### config.mk
export PLATFORM = asap7
export DESIGN_NAME = uart_transceiver
export DESIGN_NICKNAME = d
export VERILOG_FILES = /design/src/rtl/uart_pkg.sv /design/src/rtl/uart_bit_timer.sv /design/src/rtl/uart_transceiver.sv
export SDC_FILE = /design/constraint.sdc
export NUM_CORES = 1
export LEC_CHECK = 0
export ABC_AREA = 0
export BUFFER_PORTS_ARGS = -buffer_cell BUFx4_ASAP7_75t_R
export CORE_ASPECT_RATIO = 1.1
export CORE_UTILIZATION = 45
export CORNER = BC
export DETAILED_ROUTE_END_ITERATION = 16
export HOLD_SLACK_MARGIN = 10.0
export RECOVER_POWER = 100
export SYNTH_ARGS = -nofsm -noshare
export SYNTH_HDL_FRONTEND = slang
export SYNTH_SLANG_ARGS = --single-unit
### constraint.sdc
# times in ps, capacitances in fF
create_clock -name clk_i -period 285 [get_ports clk_i]
set_clock_uncertainty 20 [all_clocks]
set_input_delay 28.5 -clock clk_i [delete_from_list [all_inputs] [get_ports clk_i]]
set_output_delay 28.5 -clock clk_i [all_outputs]
set_load 0.5 [all_outputs]
### src/rtl/uart_pkg.sv
// Shared types and frame constants for the UART transmit and receive paths.
package uart_pkg;

  typedef enum logic [1:0] {
    IDLE  = 2'd0,
    START = 2'd1,
    DATA  = 2'd2,
    STOP  = 2'd3
  } uart_state_e;

  localparam int DATA_BITS = 8;
  localparam int STOP_BITS = 1;

  // Clocks per bit; truncating division.
  function automatic int calc_div(input int clk_freq, input int baud_rate);
    return clk_freq / baud_rate;
  endfunction

endpackage

### src/rtl/uart_bit_timer.sv
// Loadable down-counter producing a one-cycle tick at the end of each bit
// period. A full load times DIV clocks, a half load DIV/2 clocks; after a
// tick it reloads a full period so it keeps ticking once per bit.
module uart_bit_timer #(
  parameter int DIV = 434
) (
  input  logic clk_i,
  input  logic rst_ni,
  input  logic en,
  input  logic load_full,
  input  logic load_half,
  output logic tick
);

  localparam int CW = (DIV < 2) ? 1 : $clog2(DIV + 1);
  localparam logic [CW-1:0] FULL = CW'(DIV - 1);
  localparam logic [CW-1:0] HALF = CW'((DIV / 2 > 0) ? (DIV / 2 - 1) : 0);

  logic [CW-1:0] cnt;

  // Loads win over the enable so a timer can be armed from its idle state.
  always_ff @(posedge clk_i or negedge rst_ni) begin
    if (!rst_ni)            cnt <= '0;
    else if (load_full)     cnt <= FULL;
    else if (load_half)     cnt <= HALF;
    else if (!en)           cnt <= '0;
    else if (cnt == '0)     cnt <= FULL;
    else                    cnt <= cnt - 1'b1;
  end

  assign tick = en && (cnt == '0);

endmodule

### src/rtl/uart_transceiver.sv
// Full-duplex 8N1 UART: independent TX serializer and RX deserializer
// sharing one clock and reset, each paced by its own bit timer.
module uart_transceiver
  import uart_pkg::*;
#(
  parameter int CLK_FREQ  = 50_000_000,
  parameter int BAUD_RATE = 115200
) (
  input  logic       clk_i,
  input  logic       rst_ni,
  input  logic       tx_enable,
  input  logic       wr,
  input  logic [7:0] wr_data,
  output logic       idle,
  output logic       tx,
  input  logic       rx_enable,
  input  logic       rx,
  output logic [7:0] rx_data,
  output logic       rx_valid
);

  localparam int DIV = calc_div(CLK_FREQ, BAUD_RATE);
  localparam int BCW = $clog2(DATA_BITS);

  // ---------------------------------------------------------------- TX path
  uart_state_e          tx_state, tx_state_n;
  logic [DATA_BITS-1:0] tx_shift, tx_shift_n;
  logic [BCW-1:0]       tx_cnt, tx_cnt_n;
  logic                 tx_q, tx_n;
  logic                 tx_load, tx_tick;

  uart_bit_timer #(.DIV(DIV)) u_tx_timer (
    .clk_i    (clk_i),
    .rst_ni   (rst_ni),
    .en       (tx_state != IDLE),
    .load_full(tx_load),
    .load_half(1'b0),
    .tick     (tx_tick)
  );

  // TX state, shift register and registered line output.
  always_ff @(posedge clk_i or negedge rst_ni) begin
    if (!rst_ni) begin
      tx_state <= IDLE;
      tx_shift <= '0;
      tx_cnt   <= '0;
      tx_q     <= 1'b1;
    end else begin
      tx_state <= tx_state_n;
      tx_shift <= tx_shift_n;
      tx_cnt   <= tx_cnt_n;
      tx_q     <= tx_n;
    end
  end

  // TX next state: the line value for the coming bit is decided here so tx
  // changes on the same edge as the state.
  always_comb begin
    tx_state_n = tx_state;
    tx_shift_n = tx_shift;
    tx_cnt_n   = tx_cnt;
    tx_n       = tx_q;
    tx_load    = 1'b0;
    case (tx_state)
      IDLE: begin
        tx_n = 1'b1;
        if (tx_enable && wr) begin
          tx_state_n = START;
          tx_shift_n = wr_data;
          tx_cnt_n   = '0;
          tx_n       = 1'b0;
          tx_load    = 1'b1;
        end
      end
      START: begin
        if (tx_tick) begin
          tx_state_n = DATA;
          tx_n       = tx_shift[0];
        end
      end
      DATA: begin
        if (tx_tick) begin
          if (tx_cnt == BCW'(DATA_BITS - 1)) begin
            tx_state_n = STOP;
            tx_cnt_n   = '0;
            tx_n       = 1'b1;
          end else begin
            tx_cnt_n   = tx_cnt + 1'b1;
            tx_shift_n = tx_shift >> 1;
            tx_n       = tx_shift[1];
          end
        end
      end
      STOP: begin
        if (tx_tick) begin
          if (tx_cnt == BCW'(STOP_BITS - 1)) tx_state_n = IDLE;
          else                                tx_cnt_n   = tx_cnt + 1'b1;
        end
      end
      default: tx_state_n = IDLE;
    endcase
  end

  assign tx   = tx_q;
  assign idle = (tx_state == IDLE);

  // ---------------------------------------------------------------- RX path
  uart_state_e          rx_state, rx_state_n;
  logic [DATA_BITS-1:0] rx_shift, rx_shift_n;
  logic [BCW-1:0]       rx_cnt, rx_cnt_n;
  logic [7:0]           rx_data_q, rx_data_n;
  logic                 rx_valid_q, rx_valid_n;
  logic                 rx_s1, rx_s2, rx_prev;
  logic                 rx_load, rx_tick;

  // Two-flop synchronizer plus one delayed copy for falling-edge detection;
  // all reset high to match an idle line.
  always_ff @(posedge clk_i or negedge rst_ni) begin
    if (!rst_ni) begin
      rx_s1   <= 1'b1;
      rx_s2   <= 1'b1;
      rx_prev <= 1'b1;
    end else begin
      rx_s1   <= rx;
      rx_s2   <= rx_s1;
      rx_prev <= rx_s2;
    end
  end

  uart_bit_timer #(.DIV(DIV)) u_rx_timer (
    .clk_i    (clk_i),
    .rst_ni   (rst_ni),
    .en       (rx_state != IDLE),
    .load_full(1'b0),
    .load_half(rx_load),
    .tick     (rx_tick)
  );

  // RX state, shift register and output byte/pulse.
  always_ff @(posedge clk_i or negedge rst_ni) begin
    if (!rst_ni) begin
      rx_state   <= IDLE;
      rx_shift   <= '0;
      rx_cnt     <= '0;
      rx_data_q  <= '0;
      rx_valid_q <= 1'b0;
    end else begin
      rx_state   <= rx_state_n;
      rx_shift   <= rx_shift_n;
      rx_cnt     <= rx_cnt_n;
      rx_data_q  <= rx_data_n;
      rx_valid_q <= rx_valid_n;
    end
  end

  // RX next state: half-bit recheck of the start bit, then mid-bit samples.
  // After a framing error the FSM simply returns to IDLE; a new frame needs
  // a 1->0 edge, so it cannot re-arm until the line has gone high again.
  always_comb begin
    rx_state_n = rx_state;
    rx_shift_n = rx_shift;
    rx_cnt_n   = rx_cnt;
    rx_data_n  = rx_data_q;
    rx_valid_n = 1'b0;
    rx_load    = 1'b0;
    if (!rx_enable) begin
      rx_state_n = IDLE;
    end else begin
      case (rx_state)
        IDLE: begin
          if (rx_prev && !rx_s2) begin
            rx_state_n = START;
            rx_load    = 1'b1;
          end
        end
        START: begin
          if (rx_tick) begin
            if (rx_s2) begin
              rx_state_n = IDLE;
            end else begin
              rx_state_n = DATA;
              rx_cnt_n   = '0;
            end
          end
        end
        DATA: begin
          if (rx_tick) begin
            rx_shift_n = {rx_s2, rx_shift[DATA_BITS-1:1]};
            if (rx_cnt == BCW'(DATA_BITS - 1)) rx_state_n = STOP;
            else                                rx_cnt_n   = rx_cnt + 1'b1;
          end
        end
        STOP: begin
          if (rx_tick) begin
            rx_state_n = IDLE;
            if (rx_s2) begin
              rx_data_n  = rx_shift;
              rx_valid_n = 1'b1;
            end
          end
        end
        default: rx_state_n = IDLE;
      endcase
    end
  end

  assign rx_data  = rx_data_q;
  assign rx_valid = rx_valid_q;

endmodule

== After elaboration in Yosys (flattened, before gate mapping) ==
Cells that the tools add are included.

* Bits in registers: 57
* Output and inout port bits: 11
* Word-level logic and storage cells: 117

* $add $sub $neg: 4
* Equality and inequality tests: 25
* Mux-type cells: 50
* Reduce and logical (&&, ||, !) cells: 24

{| class="wikitable"
|+ Operators by type and width
! kind !! number
|-
| 9-bit 2-to-1 mux || 6
|-
| 3-bit 2-to-1 mux || 9
|-
| 2-bit 2-to-1 mux || 13
|-
| 8-bit 2-to-1 mux || 3
|-
| 2-bit != test (second input constant) || 11
|-
| 9-bit logical NOT || 2
|-
| 9-bit by 1-bit subtractor with 9-bit output (second input constant) || 2
|-
| 2-bit case mux with 4 select lines || 2
|-
| 8-bit case mux with 2 select lines || 1
|-
| 3-bit != test (second input constant) || 5
|-
| 1-bit 2-to-1 mux || 13
|-
| 6-bit AND reduction || 2
|-
| 5-bit AND reduction || 2
|-
| 3-bit case mux with 3 select lines || 1
|-
| 2-bit equality test (second input constant) || 4
|-
| 4-bit AND reduction || 2
|-
| 2-bit nonzero test || 4
|-
| 3-bit by 1-bit adder with 3-bit output (second input constant) || 2
|-
| 3-bit equality test (second input constant) || 2
|-
| 3-bit case mux with 2 select lines || 1
|-
| 3-bit AND reduction || 2
|-
| 3-bit nonzero test || 2
|-
| 2-bit by 1-bit equality test with 1-bit output (second input constant) || 2
|-
| 1-bit logical AND || 4
|-
| other kinds (5) || 6
|}

== Depth between registers and ports, before layout ==
Gate-level depths: netlist of the first run.

* Word-level depth: 6
* Depth in mapped cells: 7
* Mapped depth without buffers: 5

== By module ==
From an unflattened synthesis of the first run, not the netlist that was laid out.

* Cell total of the unflattened synthesis: 299
* Area, all modules: 45.111 um^2

{| class="wikitable"
|+ By module, submodules not included
! module !! times used !! cells each !! area an instance (um^2) !! seq. area each (um^2)
|-
| uart_transceiver || 1 || 209 || 30.501 || 14.784
|-
| uart_bit_timer || 2 || 45 || 7.305 || 3.412
|}

== Worst setup path before layout of the first run ==
OpenSTA, ideal clock, no wires.

* Path kind: register to register
* From: register u_tx_timer.cnt[0]
* To: register tx_shift[4]
* Library setup time: 14.6 ps
* Arrival time: 175.0 ps
* Data required time: 250.4 ps
* Setup slack: 75.4 ps
* Cell stages (with the launch flop): 7
* Buffers on the path: 1
* Cells stage by stage: DFFASRHQNx1 > AND4x2 > AND4x1 > OAI21x1 > BUFx6f > NAND2x1 > OA21x2

* Cells in the longest elaborated chain, start to end: 4

{| class="wikitable"
|+ Ends and longest elaborated chain
! item !! RTL line !! RTL
|-
| from (decl) || uart_bit_timer.sv:19 || <nowiki>logic [CW-1:0] cnt;</nowiki>
|-
| from (signal assigned) || uart_bit_timer.sv:28 || <nowiki>else cnt <= cnt - 1'b1;</nowiki>
|-
| 9-bit logical NOT || uart_bit_timer.sv:31 || <nowiki>assign tick = en && (cnt == '0);</nowiki>
|-
| 1-bit logical AND || uart_bit_timer.sv:31 ||
|-
| 2-bit != test (no line) || -- ||
|-
| 4-bit AND reduction (no line) || -- ||
|-
| to (signal assigned) || uart_transceiver.sv:50 || <nowiki>tx_shift <= tx_shift_n;</nowiki>
|-
| to (decl) || uart_transceiver.sv:27 || <nowiki>logic [DATA_BITS-1:0] tx_shift, tx_shift_n;</nowiki>
|}

Every way passes these cells.
A chain may end at the register's enable or synchronous reset.

== Worst setup path after layout of the first run ==
* From: register u_rx_timer.cnt[0]
* To: register rx_data_q[2], in the netlist rx_data[2]

* Cells in the longest elaborated chain, start to end: 3

{| class="wikitable"
|+ Ends and longest elaborated chain
! item !! RTL line !! RTL
|-
| from (decl) || uart_bit_timer.sv:19 ||
|-
| from (signal assigned) || uart_bit_timer.sv:28 ||
|-
| 9-bit logical NOT || uart_bit_timer.sv:31 ||
|-
| 1-bit logical AND || uart_bit_timer.sv:31 ||
|-
| 4-bit AND reduction (no line) || -- ||
|-
| to (signal assigned) || uart_transceiver.sv:151 || <nowiki>rx_data_q <= rx_data_n;</nowiki>
|-
| to (decl) || uart_transceiver.sv:111 || <nowiki>logic [7:0] rx_data_q, rx_data_n;</nowiki>
|}

Every way passes these cells.

==> impl_metrics.json, run 1 <==
{
  "grt_pass1_wl_um": 1190,
  "crit_arrival_ps": 257,
  "ys_types": 32,
  "utilization_pct": 57.7,
  "p_leak_uw": 0.0279,
  "hp-class": "input pin to flop",
  "cts.sinks": 57,
  "wl_m2_um": 267,
  "max_slew_margin_pct": 41.2,
  "cts_root_buffer": "BUFx2",
  "wl_m3_um": 350,
  "status": "completed",
  "num_antenna_cells": 0,
  "dieHeight_um": 12.1,
  "grt_max_degree": 55,
  "routed_wl_um": 684,
  "initial_core_util_pct": 45.8,
  "die_w_um": 11.2,
  "yosysWarnings": 1,
  "route.m4.wl_um": 47,
  "layout-drive-gt1-share_pct": 33.7,
  "fin_crit_sh_pct": 86.0,
  "syn_area_um2": 42.0,
  "drt_first_pass_iters": 3,
  "portBuffers": 24,
  "fp-row-count": 37,
  "cts_resized": 0,
  "power_uw": 1280,
  "gp_congestion": 0.506,
  "clk_latency_ps": 45,
  "rsz0062_at_grt": "no",
  "syn_inst": 268,
  "first_global_vias": 2689,
  "fin_tns_setup_ps": 0,
  "hold_ws_ps": 11.8,
  "worst_pin_slew_ps": 188,
  "syn_area_per_cell_um2": 0.157,
  "core_um2": 91.7,
  "setup_viol": 0,
  "htreeDepth": 3,
  "overflow": 0,
  "vias_per_cell": 6.00,
  "dieArea_um2": 136,
  "dp_hpwl_um": 451,
  "nNetsFinal": 407,
  "crit_type": "flop to flop",
  "ir_worst_vdd_mv": 5.65,
  "cp-end-kind": "flop",
  "ys_seq_area_share_pct": 51.5,
  "fmax_mhz": 4080,
  "hold_viol": 0,
  "maxCapViolations": 0,
  "cp_max_fo": 11,
  "synth.ff_latch_count": 57,
  "drt-initial-drc-count": 51,
  "maxSlewViolCount": 0,
  "cts_buffers": 9,
  "ios": 25,
  "fillers": 496,
  "layout_min_cycle_time_ps": 245,
  "wl_per_cell_um": 1.45,
  "cts_tree": "built",
  "grtUsageTotal_pct": 6.74,
  "cp-start-kind": "flop",
  "cp.required_ps": 297,
  "ant_nets": 0,
  "drc": 0,
  "syn2layout_area_growth_pct": 26.0,
  "clk_path_buf_depth": 2,
  "clk_pin_slew_ps": 22,
  "powerDensity_nw_per_um2": 24100,
  "vias": 2834
}
-- state kept, by name, summed over array words and instances, names as in the netlist, 2 cells and up --
register	count
tx_cnt	3
tx_state	2
u_tx_timer.cnt	9
rx_state	2
rx_shift	8
rx_data	8
u_rx_timer.cnt	9
tx_shift	8
rx_cnt	3
-- synthesized netlist by cell type --
master	n	area [um^2]
NAND2x2	3	0.437
XNOR2x2	9	1.44
XNOR2x1	1	0.175
OA211x2	3	0.350
AO21x1	20	1.75
OAI21x1	3	0.350
AND5x1	2	0.233
NAND2x1	14	1.22
BUFx3	2	0.175
OR3x1	3	0.262
OR4x1	1	0.102
AND4x1	8	0.816
AO33x2	1	0.146
AOI21x1	24	2.80
INVx1	25	1.09
AO32x1	2	0.233
NOR2x1	14	1.22
OAI22x1	2	0.292
TIEHIx1	1	0.0437
OA21x2	21	2.14
AO21x2	1	0.102
BUFx2	4	0.292
BUFx6f	2	0.292
DFFASRHQNx1	57	21.6
INVx2	1	0.0583
NAND3x2	1	0.292
OA22x2	2	0.292
BUFx4f	1	0.117
AND3x1	26	2.27
AOI211x1	1	0.175
AND4x2	2	0.233
AND2x2	11	0.962
-- cells in the final DEF, fill, tap and decap left out, drive strengths merged --
cell type   n
AND2       11
AND3       26
AND4       10
AND5        2
AO21       21
AO32        2
AO33        1
AOI21      24
AOI211      1
BUF        80
DFFASRHQN  57
INV        29
NAND2      17
NAND3       1
NOR2       14
OA21       21
OA211       3
OA22        2
OAI21       3
OAI22       2
OR3         3
OR4         1
TIEHI      57
XNOR2      10
-- worst paths after layout --
check                                       startpoint                 endpoint  slack (ps)  cells after the start
max reg2reg                u_rx_timer.cnt[0]$_DFF_PN0_   rx_data[2]$_DFFE_PN0P_          40                      5
min                                                 wr  tx_state[0]$_DFFE_PN0P_          12                      4
max in group asynchronous                       rst_ni           tx$_DFFE_PN1P_         124                      6
min in group asynchronous                       rst_ni          rx_s2$_DFF_PN1_          18                      6
max                        u_rx_timer.cnt[0]$_DFF_PN0_   rx_data[2]$_DFFE_PN0P_          40                      5
min reg2reg                    rx_shift[0]$_DFFE_PN0P_  rx_shift[0]$_DFFE_PN0P_          19                      1
-- critical path: stages (launching register included) --
cell         delay, ps
DFFASRHQNx1         56
AND4x1              44
NAND3x2             17
NOR2x1              35
NAND2x1             39
AOI21x1             15
-- layout make-up --
type                    count  area (um^2)  share of cell area, %
clock inverters             3        0.233                  0.441
flip-flops and latches     57         21.6                   40.8
tie cells                  57         2.49                   4.71
repair buffers             67         5.64                   10.7
multi-input cells         175         18.2                   34.3
inverters                  26         1.15                   2.18
clock buffers              13         1.47                   2.78
well taps                  74         2.16                   4.08
-- routing by layer --
layer | GRT usage (%) | vias to the layer above | share of wire [%]
M1 | - | 1114 | -
M2 | 15.0 | 1593 | 39
M3 | 13.3 | 104 | 51
M4 | 2.54 | 23 | 6.9
M5 | 2.38 | 0 | 2.6
M6 | 0 | 0 | 0
M7 | 0 | - | 0
-- logic make-up (layout without fill, tap and decap cells) --
group                     count (synthesis)  after routing  share of synthesized area, %
AOI/OAI and AO/OA                        80             80                          20.6
xor gates and xnor gates                 10             10                          3.85
buffers and inverters                    35            109                          4.83
DFF                                      57             57                          51.5
other                                     1             57                         0.104
and+or+nand+nor                          85             85                          19.2
-- where the power goes --
part | internal, uW | switching (uW)
Combinational | 296 | 254
Sequential | 385 | 99.0
Clock | 126 | 117
Total | 807 | 470
-- stage by stage --
stage / instances / setup WS [ps] / cell area (um^2)
after global placement: 417 / 57.0 / 48.5
after global routing: 472 / 31.3 / 52.9
final: 472 / 39.9 / 52.9
after detailed placement: 417 / 54.9 / 48.5
after floorplan: 324 / 75.4 / 44.4
after CTS: 471 / 48.3 / 53.0
-- repair_timing --
item | in CTS | in global routing
hold buffers | 38 | 1
setup buffers | 0 | 0
hold endpoints to repair | 82 | 2
Note: power is estimated with default switching activity, not from simulation.
==> inputs of run 2 (changes only) <==
--- a/config.mk
+++ b/config.mk
@@ -8,6 +8,7 @@
 export ABC_AREA = 0
 export BUFFER_PORTS_ARGS = -buffer_cell BUFx4_ASAP7_75t_R
 export CORE_ASPECT_RATIO = 1.1
+export CORE_MARGIN = 1.2
 export CORE_UTILIZATION = 45
 export CORNER = BC
 export DETAILED_ROUTE_END_ITERATION = 16
==> run 2 against run 1 <==
Hold slack gained 0.83 ps. First-iteration DRC count grew 43%. Non-clock buffer count shrank 3.
==> impl_metrics.json, run 2 (same netlist as run 1, synthesis figures left out) <==
{
  "reg2reg_slack_ps": 34,
  "vias": 2877,
  "cp-start-kind": "flop",
  "dieArea_um2": 145,
  "hold_path.startpoint": "wr",
  "hp-class": "input pin to flop",
  "cp_max_fo": 11,
  "core_um2": 88.7,
  "wl_m3_um": 369,
  "initial_core_util_pct": 47.3,
  "fmax_mhz": 3990,
  "crit_arrival_ps": 262,
  "rr_endpoint": "rx_data[2]$_DFFE_PN0P_",
  "wl_per_cell_um": 1.56,
  "cts_tree": "built",
  "vias_per_cell": 6.17,
  "htreeDepth": 3,
  "pre_cts_ws_ps": 49.1,
  "grtUsageTotal_pct": 6.60,
  "portBuffers": 24,
  "layout_min_cycle_time_ps": 251,
  "min_path_cells": 4,
  "maxCapViolations": 0,
  "fin_crit_sh_pct": 88.0,
  "gp_congestion": 0.568,
  "fin_tns_setup_ps": 0,
  "clk_pin_slew_ps": 23,
  "drc": 0,
  "rsz0062_at_grt": "no",
  "clk_path_buf_depth": 2,
  "layout_common_cells": "57 x DFFASRHQNx1, 57 x TIEHIx1, 47 x BUFx2",
  "clk_latency_ps": 45,
  "cp.required_ps": 296,
  "r2r_start": "u_rx_timer.cnt[0]$_DFF_PN0_",
  "max_slew_margin_pct": 40.0,
  "setup_viol": 0,
  "cts.sinks": 57,
  "powerDensity_nw_per_um2": 24000,
  "wl_m2_um": 293,
  "first_global_vias": 2725,
  "fp-row-count": 36,
  "hold_viol": 0,
  "crit_type": "flop to flop",
  "drt-initial-drc-count": 73,
  "die_w_um": 11.6,
  "ant_nets": 0,
  "cp-end-kind": "flop",
  "reg_top3": "u_rx_timer.cnt (9), u_tx_timer.cnt (9)",
  "nNetsFinal": 404,
  "finalWorstSetupSlack_ps": 34.1,
  "dp_hpwl_um": 465,
  "worst_pin_slew_ps": 192,
  "routed_wl_um": 727,
  "maxSlewViolCount": 0,
  "syn2layout_area_growth_pct": 25.0,
  "dieHeight_um": 12.5,
  "overflow": 0,
  "fillers": 462,
  "ios": 25,
  "cts_buffers": 9,
  "route.m4.wl_um": 44,
  "num_antenna_cells": 0,
  "status": "completed",
  "grt_max_degree": 54,
  "drt_first_pass_iters": 3,
  "cts_root_buffer": "BUFx2",
  "ir_worst_vdd_mv": 5.26,
  "layout-drive-gt1-share_pct": 33.0,
  "p_leak_uw": 0.0276,
  "grt_pass1_wl_um": 1250,
  "hold_end": "tx_state[0]$_DFFE_PN0P_",
  "r2r.worst_path.cells": 6
}
run 2: worst max path at each step:
stage	start	to	slack, ps	depth (start not counted)
floorplan	u_tx_timer.cnt[0]$_DFF_PN0_	tx_shift[4]$_DFFE_PN0P_	75	6
finish	u_rx_timer.cnt[0]$_DFF_PN0_	rx_data[2]$_DFFE_PN0P_	34	6
detailed placement	u_rx_timer.cnt[0]$_DFF_PN0_	rx_data[1]$_DFFE_PN0P_	49	6
CTS	u_rx_timer.cnt[0]$_DFF_PN0_	rx_data[1]$_DFFE_PN0P_	45	6
global route	u_rx_timer.cnt[0]$_DFF_PN0_	rx_data[1]$_DFFE_PN0P_	27	6
global placement	u_rx_timer.cnt[0]$_DFF_PN0_	rx_data[3]$_DFFE_PN0P_	54	6
run 2: final cells by class:
class / count / area [um^2] / share of cell area, %
Clock buffer: 12 / 1.30 / 2.47
Multi-Input combinational cell: 175 / 18.2 / 34.6
Inverter: 26 / 1.15 / 2.20
Tie cell: 57 / 2.49 / 4.75
Clock inverter: 3 / 0.262 / 0.500
Sequential cell: 57 / 21.6 / 41.2
Timing Repair Buffer: 64 / 5.39 / 10.3
Tap cell: 72 / 2.10 / 4.00
run 2: worst max-delay path, stage by stage, from the launching register on:
cell         delay [ps]
DFFASRHQNx1          57
AND4x1               35
NAND3x2              26
NOR2x1               33
BUFx2                33
AND3x1               19
AOI21x1               9
run 2: power by group:
| group | switching [uW] | internal [uW] |
|---|---|---|
| logic | 254 | 292 |
| clock network | 118 | 111 |
| registers | 101 | 385 |
| total | 473 | 788 |
run 2: routing by layer:
metal	global-route usage [%]	vias up	share of wire (%)
M3	13.5	102	51
M4	1.88	19	6.1
M7	0	-	0
M1	-	1107	-
M5	2.40	0	2.6
M2	14.5	1649	40
M6	0	0	0
run 2: stage by stage:
step | hold slack [ps] | util (%) | total power, uW | cells | area, um^2
2_1_floorplan | -17.3 | - | 976 | 324 | 44.4
3_3_place_gp | 11.5 | 54.5 | 1020 | 414 | 48.4
3_5_place_dp | 11.5 | 54.5 | 1020 | 414 | 48.4
4_1_cts | 10.4 | 59.3 | 1270 | 465 | 52.6
5_1_grt | 10.0 | 59.2 | 1310 | 466 | 52.5
6_report | 12.6 | 59.2 | 1260 | 466 | 52.5
run 2: what timing repair did:
| item | CTS | global route |
|---|---|---|
| hold buffers | 36 | 1 |
| endpoints found under the setup margin | 0 | 0 |
| gates resized for setup | 0 | 0 |
| endpoints found under the hold margin | 80 | 1 |
| setup buffers | 0 | 0 |
==> inputs of run 3 (changes only) <==
--- a/config.mk
+++ b/config.mk
@@ -6,7 +6,7 @@
 export NUM_CORES = 1
 export LEC_CHECK = 0
 export ABC_AREA = 0
-export BUFFER_PORTS_ARGS = -buffer_cell BUFx4_ASAP7_75t_R
+export BUFFER_PORTS_ARGS = -buffer_cell BUFx2_ASAP7_75t_R
 export CORE_ASPECT_RATIO = 1.1
 export CORE_MARGIN = 1.2
 export CORE_UTILIZATION = 45
==> run 3 against run 2 <==
Sequential share of layout area grew 0.057 points. Fmax is 2.0% higher. Sequential power about the same. Clock power is 16% higher. Register-to-register slack better by 5 ps. Wire length fell by 3.3%. Critical path type unchanged. Largest cell class unchanged. Largest power group unchanged.
==> impl_metrics.json, run 3 (same netlist as run 1, synthesis figures left out) <==
{
  "status": "completed",
  "cp-startpoint": "u_rx_timer.cnt[0]$_DFF_PN0_",
  "r2r.worst_path.cells": 5,
  "cts_root_buffer": "BUFx2",
  "core_um2": 88.7,
  "cp-end-kind": "flop",
  "final_area_um2": 52.4,
  "cts_setup_buffers": 0,
  "cp.required_ps": 295,
  "switching_share_pct": 36.4,
  "die_w_um": 11.6,
  "max_slew_margin_pct": 67.6,
  "final_common_cell": "BUFx2",
  "switchingPower_uw": 469,
  "cts_buffers": 9,
  "layout-drive-gt1-share_pct": 33.8,
  "drt_first_pass_iters": 4,
  "wl_per_cell_um": 1.49,
  "clk_latency_ps": 45,
  "clk_path_buf_depth": 2,
  "drt-initial-drc-count": 103,
  "powerDensity_nw_per_um2": 24600,
  "hold_ws_ps": 11.4,
  "layout_min_cycle_time_ps": 246,
  "grt_pass1_wl_um": 1220,
  "cts.sinks": 57,
  "htreeDepth": 3,
  "ir_worst_vdd_mv": 6.30,
  "drc": 0,
  "routed_wl_um": 703,
  "rr_endpoint": "rx_shift[6]$_DFFE_PN0P_",
  "cts_resized": 0,
  "rsz0062_at_grt": "no",
  "cts_tree": "built",
  "dpl.cell_count": 416,
  "hold_viol": 0,
  "vias_per_cell": 5.98,
  "gp_congestion": 0.567,
  "reg2reg_slack_ps": 39,
  "nNetsFinal": 408,
  "overflow": 0,
  "reg_top3": "u_rx_timer.cnt (9), u_tx_timer.cnt (9)",
  "clk_pin_slew_ps": 22,
  "p_comb_share_pct": 41.9,
  "vias": 2817,
  "cp_max_fo": 11,
  "cp-endpoint": "rx_shift[6]$_DFFE_PN0P_",
  "fin_cells": 471,
  "r2r_start": "u_rx_timer.cnt[0]$_DFF_PN0_",
  "intPower_uw": 821,
  "fin_tns_setup_ps": 0,
  "dieHeight_um": 12.5,
  "maxSlewViolCount": 0,
  "clkPwrFrac_pct": 20.5,
  "min_path_cells": 1,
  "crit_type": "flop to flop",
  "ctsHoldBuffers": 39,
  "layout_common_cells": "74 x BUFx2, 57 x DFFASRHQNx1, 57 x TIEHIx1",
  "first_global_vias": 2656,
  "grt_max_degree": 30,
  "dp_hpwl_um": 469,
  "ios": 25,
  "fin_crit_sh_pct": 86.4,
  "fmax_mhz": 4060,
  "num_antenna_cells": 0,
  "portBuffers": 24,
  "dpl_cell_area_um2": 47.9,
  "crit_arrival_ps": 256,
  "utilization_pct": 59.1,
  "p_leak_uw": 0.0268,
  "syn2layout_area_growth_pct": 24.8,
  "hp-class": "flop to flop",
  "setup_viol": 0,
  "cp-start-kind": "flop",
  "maxCapViolations": 0,
  "fp-row-count": 36,
  "p_seq_share_pct": 37.5,
  "grtUsageTotal_pct": 6.42,
  "initial_core_util_pct": 47.3,
  "worst_pin_slew_ps": 104,
  "dieArea_um2": 145,
  "ant_nets": 0
}
[run 3: cell types whose count changed in the layout (fill, tap and decap cells not counted)]
cell / previous run / this run
BUFx2: 47 / 74
BUFx4: 24 / 0
BUFx12: 2 / 3
BUFx3: 2 / 3
BUFx8: 1 / 2
INVx3: 1 / 0
INVx4: 1 / 2
INVx5: 1 / 0
[run 3: worst min path at each step]
stage | from | to | slack [ps]
finish | rx_s1$_DFF_PN1_ | rx_s2$_DFF_PN1_ | 11
global route | wr_data[0] | tx_shift[0]$_DFFE_PN0P_ | 10
CTS | rx_s1$_DFF_PN1_ | rx_s2$_DFF_PN1_ | 11
detailed placement | rx | rx_s1$_DFF_PN1_ | 10
global placement | rx | rx_s1$_DFF_PN1_ | 10
floorplan | rst_ni | rx_prev$_DFF_PN1_ | -17
[run 3: area by class of cell]
class	instances	area, um^2
fill	483	36.3
sequential	57	21.6
multi-input combinational	175	18.2
timing repair buffer	68	5.00
tie	57	2.49
tap	72	2.10
clock buffer	14	1.71
inverter	26	1.15
clock inverter	2	0.175
[run 3: power by group through the flow]
stage / registers, uW / clock network (uW) / logic (uW)
2_1_floorplan: 470 / 0 / 507
3_3_place_gp: 493 / 0 / 524
3_5_place_dp: 493 / 0 / 526
4_1_cts: 484 / 268 / 545
5_1_grt: 491 / 279 / 568
6_report: 484 / 265 / 541
[run 3: metal layers]
metal  vias up  global-route usage (%)  wire [um]
M7           -                       0          0
M6           0                       0          0
M5           2                    2.02         18
M4          21                    2.29         44
M3          94                    12.9        353
M2        1582                    14.3        287
M1        1118                       -          -
[run 3: critical path, cell delays in order (launching register included)]
cell and delay (ps):
DFFASRHQNx1 56, AND4x1 44, NAND3x2 18, NOR2x1 35, NAND2x1 38, AOI21x1 17
[run 3: per-stage QoR]
step	worst slack [ps]	total power (uW)
2_1_floorplan	75.4	976
3_3_place_gp	54.0	1020
3_5_place_dp	49.5	1020
5_1_grt	29.1	1340
6_report	38.9	1290
4_1_cts	46.2	1300
